`config.mk`:
```
export PLATFORM = asap7
export DESIGN_NAME = i2s_tx_stereo
export DESIGN_NICKNAME = d
export VERILOG_FILES = /design/src/rtl/i2s_tx_stereo.sv
export SDC_FILE = /design/constraint.sdc
export NUM_CORES = 1
export LEC_CHECK = 0
export ABC_AREA = 1
export BUFFER_PORTS_ARGS = -buffer_cell BUFx3_ASAP7_75t_R
export CORE_MARGIN = 2
export CORE_UTILIZATION = 65
export CORNER = BC
export CTS_CLUSTER_DIAMETER = 15
export DETAILED_ROUTE_END_ITERATION = 8
export GPL_TIMING_DRIVEN = 0
export PLACE_DENSITY = 0.87
export SYNTH_ARGS = -nofsm -noshare
export SYNTH_HDL_FRONTEND = slang
export SYNTH_SLANG_ARGS = --single-unit
```
`constraint.sdc`:
```
# times in ps, capacitances in fF
create_clock -name CLK -period 512 [get_ports CLK]
set_clock_uncertainty 15 [all_clocks]
set_input_delay 76.8 -clock CLK [delete_from_list [all_inputs] [get_ports CLK]]
set_output_delay 76.8 -clock CLK [all_outputs]
set_load 2 [all_outputs]
```
`src/rtl/i2s_tx_stereo.sv`:
```
// Stereo I2S master: one-entry valid/ready holding register, atomic L/R frame load, underrun strobe.
// Build option: define I2S_UNDERRUN_MUTE_EN to output silence on underrun instead of repeating the last pair.
module i2s_tx_stereo #(
   parameter int SMP_W   = 16,
   parameter int SLOT_W  = 32,
   parameter int BCK_DIV = 4
) (
   input  logic             CLK,
   input  logic             RST,
   input  logic [SMP_W-1:0] SMP_L,
   input  logic [SMP_W-1:0] SMP_R,
   input  logic             SMP_VALID,
   output logic             SMP_READY,
   output logic             SCK,
   output logic             BCK,
   output logic             LCK,
   output logic             DIN,
   output logic             FRAME,
   output logic             UNDERRUN
);
   localparam int DW = $clog2(BCK_DIV);
   localparam int BW = $clog2(2 * SLOT_W);

   localparam logic [DW-1:0]    DIV_LAST = DW'(BCK_DIV - 1);
   localparam logic [DW-1:0]    DIV_HALF = DW'(BCK_DIV / 2);
   localparam logic [BW-1:0]    B_ZERO   = {BW{1'b0}};
   localparam logic [BW-1:0]    B_LAST   = BW'(2 * SLOT_W - 1);
   localparam logic [BW-1:0]    B_SLOT   = BW'(SLOT_W);
   localparam logic [BW-1:0]    B_SMP    = BW'(SMP_W);
   localparam logic [BW-1:0]    B_LCK_LO = BW'(SLOT_W - 1);
   localparam logic [BW-1:0]    B_LCK_HI = BW'(2 * SLOT_W - 2);
   localparam logic [SMP_W-1:0] SMP_ZERO = {SMP_W{1'b0}};

   logic [DW-1:0]    div_cnt_q, div_cnt_d;
   logic [BW-1:0]    b_q, b_d;
   logic             bck_q, bck_d, lck_q, lck_d, din_q, din_d;
   logic             frame_q, frame_d, underrun_q, underrun_d;
   logic             ready_q, ready_d, hold_full_q, hold_full_d;
   logic [SMP_W-1:0] hold_l_q, hold_l_d, hold_r_q, hold_r_d;
   logic [SMP_W-1:0] shift_l_q, shift_l_d, shift_r_q, shift_r_d;
   logic [SMP_W-1:0] last_l_q, last_l_d, last_r_q, last_r_d;
   logic             fall_s, accept_s;

   // Next-state logic: BCK divider, slot index, serialiser and holding register.
   always_comb begin
      div_cnt_d   = (div_cnt_q == DIV_LAST) ? {DW{1'b0}} : div_cnt_q + 1'b1;
      fall_s      = (div_cnt_q == DIV_LAST);
      bck_d       = (div_cnt_d >= DIV_HALF);
      accept_s    = SMP_VALID && ready_q;
      b_d         = b_q;
      lck_d       = lck_q;
      din_d       = din_q;
      frame_d     = 1'b0;
      underrun_d  = 1'b0;
      shift_l_d   = shift_l_q;
      shift_r_d   = shift_r_q;
      last_l_d    = last_l_q;
      last_r_d    = last_r_q;
      hold_full_d = hold_full_q;
      hold_l_d    = hold_l_q;
      hold_r_d    = hold_r_q;

      if (fall_s) begin
         b_d   = (b_q == B_LAST) ? B_ZERO : b_q + 1'b1;
         lck_d = (b_d >= B_LCK_LO) && (b_d <= B_LCK_HI);
         if (b_d == B_ZERO) begin
            frame_d = 1'b1;
            if (hold_full_q) begin
               shift_l_d   = hold_l_q;
               shift_r_d   = hold_r_q;
               last_l_d    = hold_l_q;
               last_r_d    = hold_r_q;
               hold_full_d = 1'b0;
            end else begin
               underrun_d = 1'b1;
`ifdef I2S_UNDERRUN_MUTE_EN
               shift_l_d  = SMP_ZERO;
               shift_r_d  = SMP_ZERO;
               last_l_d   = SMP_ZERO;
               last_r_d   = SMP_ZERO;
`else
               shift_l_d  = last_l_q;
               shift_r_d  = last_r_q;
`endif
            end
            din_d = shift_l_d[SMP_W-1];
         end else if (b_d < B_SMP) begin
            shift_l_d = shift_l_q << 1'b1;
            din_d     = shift_l_d[SMP_W-1];
         end else if (b_d == B_SLOT) begin
            din_d = shift_r_q[SMP_W-1];
         end else if ((b_d > B_SLOT) && ((b_d - B_SLOT) < B_SMP)) begin
            shift_r_d = shift_r_q << 1'b1;
            din_d     = shift_r_d[SMP_W-1];
         end else begin
            din_d = 1'b0;
         end
      end else begin
         b_d = b_q;
      end

      // An accept coinciding with an empty-holding frame load lands after the load decision.
      if (accept_s) begin
         hold_l_d    = SMP_L;
         hold_r_d    = SMP_R;
         hold_full_d = 1'b1;
      end else begin
         hold_l_d = hold_l_q;
      end
      ready_d = ~hold_full_d;
   end

   // State register with synchronous reset.
   always_ff @(posedge CLK) begin
      if (RST) begin
         div_cnt_q   <= {DW{1'b0}};
         b_q         <= B_LAST;
         bck_q       <= 1'b0;
         lck_q       <= 1'b0;
         din_q       <= 1'b0;
         frame_q     <= 1'b0;
         underrun_q  <= 1'b0;
         ready_q     <= 1'b1;
         hold_full_q <= 1'b0;
         hold_l_q    <= SMP_ZERO;
         hold_r_q    <= SMP_ZERO;
         shift_l_q   <= SMP_ZERO;
         shift_r_q   <= SMP_ZERO;
         last_l_q    <= SMP_ZERO;
         last_r_q    <= SMP_ZERO;
      end else begin
         div_cnt_q   <= div_cnt_d;
         b_q         <= b_d;
         bck_q       <= bck_d;
         lck_q       <= lck_d;
         din_q       <= din_d;
         frame_q     <= frame_d;
         underrun_q  <= underrun_d;
         ready_q     <= ready_d;
         hold_full_q <= hold_full_d;
         hold_l_q    <= hold_l_d;
         hold_r_q    <= hold_r_d;
         shift_l_q   <= shift_l_d;
         shift_r_q   <= shift_r_d;
         last_l_q    <= last_l_d;
         last_r_q    <= last_r_d;
      end
   end

   assign SCK       = CLK;
   assign BCK       = bck_q;
   assign LCK       = lck_q;
   assign DIN       = din_q;
   assign FRAME     = frame_q;
   assign UNDERRUN  = underrun_q;
   assign SMP_READY = ready_q;
endmodule
```
==> results of run 1 <==
==> path summary, 6_finish.rpt <==
check	start	slack, ps	end
worst max-delay path	CLK	104	SCK
worst min register to register	div_cnt_q[0]	28	div_cnt_q[0]
worst max register to register	b_q[0]	265	shift_l_q[13]
worst min-delay path	SMP_R[15]	8	hold_r_q[15]
==> worst max-delay path, cell delays in order <==
cell,delay [ps]
BUFx4,16
BUFx4,18
BUFx2,13
BUFx3,13
==> flip-flops by register name, indices dropped and copies added (netlist names), 2 cells and up <==
signal	flops
shift_r_q	16
last_r_q	16
b_q	6
last_l_q	16
div_cnt_q	2
shift_l_q	15
hold_l_q	16
hold_r_q	16
==> logic make-up after synthesis <==
group,Yosys count,synth area share
and+or+nand+nor,186,0.219
DFF,109,0.417
AOI/OAI and AO/OA,191,0.278
xor gates and xnor gates,2,0.00421
buffers and inverters,109,0.0812
==> power groups by stage <==
stage | Combinational, mW | Clock (mW) | Sequential, mW
after global placement | 0.140 | 0.00958 | 0.363
after floorplan | 0.119 | 0.00498 | 0.362
final | 0.142 | 0.235 | 0.351
after global routing | 0.148 | 0.245 | 0.352
after detailed placement | 0.141 | 0.00958 | 0.364
after CTS | 0.142 | 0.236 | 0.351
==> through the flow <==
stage / area (µm²) / util
2_1_floorplan: 76.3 / -
3_3_place_gp: 82.0 / 0.725
3_5_place_dp: 82.0 / 0.725
4_1_cts: 84.5 / 0.747
5_1_grt: 84.5 / 0.747
6_report: 84.5 / 0.747
==> layout make-up <==
class                   count  area, µm²
flip-flops and latches    109       31.8
well taps                  78       2.27
inverters                  67       2.93
plain buffers              42       3.27
repair buffers             39       3.41
clock buffers              18       2.33
multi-input cells         379       38.3
fillers                   601       28.6
clock inverters             2      0.219
==> cell usage in the layout, fill, tap and decap left out <==
cell type	netlist	final
INVx5	0	1
BUFx24	0	1
OA21x2	6	6
AO32x1	15	15
AOI221x1	1	1
BUFx12f	1	1
INVx1	67	67
AOI21x1	52	52
BUFx2	40	40
BUFx12	0	1
AOI22x1	1	1
OR5x1	1	1
BUFx3	1	41
OAI21x1	34	34
AND2x2	36	36
XOR2x2	2	2
OA211x2	45	45
AO21x1	37	37
NAND2x2	2	2
DFFHQNx1	109	109
NAND2x1	98	98
NOR2x2	3	3
NOR3x1	1	1
BUFx4	0	12
NAND3x1	1	1
AND3x1	2	2
INVx6	0	1
NOR2x1	42	42
BUFx4f	0	3
==> per-layer routing <==
| layer | global-route usage | share of wire | vias up |
|---|---|---|---|
| M3 | 0.141 | 0.46 | 292 |
| M4 | 0.0243 | 0.10 | 27 |
| M7 | 0 | 0 | - |
| M1 | - | - | 2069 |
| M2 | 0.182 | 0.41 | 2727 |
| M5 | 0.0253 | 0.021 | 0 |
| M6 | 0 | 0 | 0 |
==> summary.md, run 1 <==
| Metric | Value |
|---|---|
| Mean Syn Cell Area | 0.128 µm² |
| Static Leak | 53.2 nW |
| Worst-margin pin slew | slightly above 80 ps |
| Hold buffers post-CTS | 0 |
| Dpl cells | 715 |
| GPL Wtd Cong | 0.557 |
| Routed wl M4 | 140 µm |
| Status | completed |
| P per Cell Area | 8610 nW/µm² |
| Worst-Skew Late Latency | approximately 67 ps |
| Max-cap viol count | 0 |
| Crit Path Category | clk -> out |
| Final wirelength | 1360 µm |
| Die H | 14.8 µm |
| Final hold vios | 0 |
| Crit path launch type | clock port |
| WL/cell | 1.85 µm |
| Die area | around 220 µm² |
| RSZ-0062 raised after global routing | no |
| Critical Path RT | 420 ps |
| Setup TNS | 0 ps |
| Vias in the first global route | 4824 |
| Hold path cells | 2 |
| Fin cells | between 700 and 800 |
| Port Buffers | 40 |
| Peak supply drop | roughly 3.6 mV |
| Synth area leader | DFFHQNx1 |
| Clock power frac | 0.323 |
| M2 Wirelength | 561 µm |
| Area grow syn2layout | 10.8% |
| Mapped Area | 76.3 µm² |
| Pwr Total | 0.728 mW |
| CTS resizes | 0 |
| I/O pin cnt | 42 |
| Final setup viols | 0 |
| P_sw | around 0.21 mW |
| Vias | slightly above 5000 |
| DP HPWL | 1040 µm |
| Slew Limit Fails | 0 |
| Via density per instance | about 7 |
| Total GRT Usage | 0.0762 |
| Post-synth net total | 632 |
| Sequential Power Share | 0.482 |
| Yosys cell types | 23 |
| WP data arrival | 316 ps |
| Largest net degree at the start of global routing | 18 |
| Count leader, synth | DFFHQNx1 |
| Part of the power in combinational logic | 0.195 |
| # rows | 39 |
| Int Pwr | slightly above 0.5 mW |
| Synth top cells by count | DFFHQNx1 (109), NAND2x1 (98), INVx1 (67), AOI21x1 (52), OA211x2 (45) |
| Slew Limit Headroom | 0.747 |
| Core area | about 110 µm² |
| Yosys warns | 1 |
| Worst hold margin | 7.55 ps |
| Ys async rst share | 0 |
| First-pass GRT wire length | 2270 µm |
| First-pass DRT Iterations | 4 |
| Top post-synthesis cells by area | DFFHQNx1 (42%), NAND2x1 (11%), AOI21x1 (8.0%) |
| Proportion of layout cells with a drive suffix above 1 | 0.297 |
| CTS tree | built |
| Post-Place Setup Slack | 141 ps |
| Crit. End Element | primary output |
| CP max FO | 2 |
| Yosys top cell area share | 0.417 |
| CTS clk-pin slew, worst paths | 22 ps |
| Worst R2R Path Depth | 9 |
| Final setup margin | 104 ps |
| GR Overflow Total | 0 |
| Die Width | about 15 µm |
| Routed M3 length | 623 µm |
| Post-route ant nets | 0 |
| #FFs+latches synth | roughly 110 |
| # diodes | 0 |
| Cell count after synthesis | 597 |
| Hold/Removal Path Class | in -> reg |
| Starting Density | 0.674 |
| Seq/Total Area, Yosys | 0.417 |
| Setup bufs post-CTS | 0 |
| Initial drt markers | ~110 |
| Switch share | 0.294 |
| Remaining DRCs | 0 |
| Final #Nets | 686 |
| Ys flop type | DFFHQNx1 |
Power figures use the tool's default switching activity.
==> run 2, diff against run 1 <==
CORE_UTILIZATION = 60   (was 65)
PLACE_DENSITY = 0.81   (was 0.87)
clock period = 390 ps   (was 512 ps; I/O delays follow)
==> summary.md, run 2 (synthesis gave the netlist of run 1 again) <==
| Metric | Value |
|---|---|
| GPL Wtd Cong | approximately 0.56 |
| Proportion of layout cells with a drive suffix above 1 | 0.332 |
| Crit Path Category | clk -> out |
| P per Cell Area | 10800 nW/µm² |
| Max-cap viol count | 0 |
| Crit. End Element | primary output |
| Largest stage delay, worst path | 18 ps |
| Final hold vios | 0 |
| Final #Nets | 720 |
| CTS resizes | 0 |
| WP data arrival | around 260 ps |
| Slew Limit Fails | 0 |
| Slew Limit Headroom | 0.745 |
| Part of the power in combinational logic | 0.208 |
| Die Width | 15.3 µm |
| Static Leak | ~54 nW |
| Switch share | 0.317 |
| DP HPWL | 1040 µm |
| GR Overflow Total | 0 |
| Initial drt markers | 105 |
| CTS tree | built |
| Worst-margin pin slew | 81.4 ps |
| Peak supply drop | 6.06 mV |
| WL/cell | 1.87 µm |
| Vias | around 5300 |
| Crit path cell chain | BUFx4 -> BUFx4 -> BUFx2 -> BUFx3 |
| Setup bufs post-CTS | 0 |
| Critical Path RT | 317 ps |
| Final setup viols | 0 |
| Sequential Power Share | 0.492 |
| Die area | 233 µm² |
| # diodes | 0 |
| Int Pwr | 0.640 mW |
| P_sw | 0.297 mW |
| # rows | 41 |
| Clock power frac | 0.300 |
| Via density per instance | ~6.8 |
| CP max FO | 2 |
| Largest net degree at the start of global routing | 20 |
| Die H | between 15 and 20 µm |
| Crit path launch type | clock port |
| I/O pin cnt | between 40 and 50 |
| Core area | 124 µm² |
| Hold/Removal Path Class | in -> reg |
| Status | completed |
| Remaining DRCs | 0 |
| RSZ-0062 raised after global routing | no |
| Fillers | 623 |
| First-pass GRT wire length | 2410 µm |
| Starting Density | 0.616 |
| Final wirelength | ~1400 µm |
| Setup TNS | 0 ps |
| Post-route ant nets | 0 |
| Most frequent cells in the layout | DFFHQNx1 (109), NAND2x1 (98), BUFx2 (75) |
| CP dominant cell by count | BUFx4 |
| Area grow syn2layout | 14.3% |
| Total GRT Usage | 0.0791 |
| CTS clk-pin slew, worst paths | ~25 ps |
| First-pass DRT Iterations | 4 |
| Most common cell after layout, fill and taps aside | DFFHQNx1 |
| Worst-Skew Late Latency | 69 ps |
| Port Buffers | 40 |
| Crit path max-delay cell type | BUFx4 |
| Vias in the first global route | 4954 |
| Pwr Total | roughly 0.94 mW |
==> run 2: cell types whose count changed in the layout (fill, tap and decap cells not counted), sizes merged <==
cell and delta:
BUF +31, INV +1, CKINVDC +2
==> run 2: worst paths after layout <==
path                            cells after the start         start  slack, ps           end
worst max-delay path                                4           CLK         61           SCK
worst min-delay path                                3     SMP_L[10]          3  hold_l_q[10]
worst min register to register                      2  div_cnt_q[0]         26  div_cnt_q[0]
worst max register to register                      7        b_q[4]        139   last_r_q[9]
==> run 2: per-layer routing <==
metal / wire length (µm) / global-route usage / up-vias
M2: 608 / 0.187 / 2822
M6: 0 / 0 / 0
M7: 0 / 0 / -
M4: 139 / 0.0326 / 24
M1: - / - / 2137
M3: 667 / 0.148 / 279
M5: 26 / 0.0198 / 0
==> run 2: power groups by stage <==
stage / logic (mW) / clock network (mW) / registers (mW)
floorplan: 0.157 / 0.00653 / 0.475
global placement: 0.184 / 0.0126 / 0.477
detailed placement: 0.186 / 0.0126 / 0.477
CTS: 0.194 / 0.283 / 0.461
global route: 0.204 / 0.295 / 0.462
finish: 0.195 / 0.281 / 0.461
==> run 2: area by class of cell <==
cell class | instances | area, µm² | share of cell area
inverters | 67 | 2.93 | 0.0336
repair buffers | 73 | 5.89 | 0.0676
clock inverters | 5 | 0.977 | 0.0112
multi-input cells | 379 | 38.3 | 0.439
clock buffers | 15 | 1.62 | 0.0186
plain buffers | 42 | 3.27 | 0.0375
flip-flops and latches | 109 | 31.8 | 0.365
well taps | 82 | 2.39 | 0.0274
==> run 2: what timing repair did <==
item / 4_1_cts / 5_1_grt
hold buffers: 34 / 0
endpoints found under the hold margin: 34 / 0
setup endpoints to repair: 0 / 0
==> run 2: worst max-delay path: cells and delay by family <==
| kind | cells | cell delay (ps) |
|---|---|---|
| buffers and inverters | 4 | 60 |
==> run 2: through the flow <==
stage | setup WS, ps | instances | utilization | hold WS [ps] | cell area, µm²
4_1_cts | 59.7 | 772 | 0.704 | 2.27 | 87.1
6_report | 61.0 | 772 | 0.704 | 3.33 | 87.1
3_5_place_dp | 98.0 | 719 | 0.664 | 25.8 | 82.2
2_1_floorplan | 109 | 597 | - | 24.3 | 76.3
3_3_place_gp | 98.0 | 719 | 0.664 | 25.4 | 82.2
5_1_grt | 59.8 | 772 | 0.704 | 0.420 | 87.1
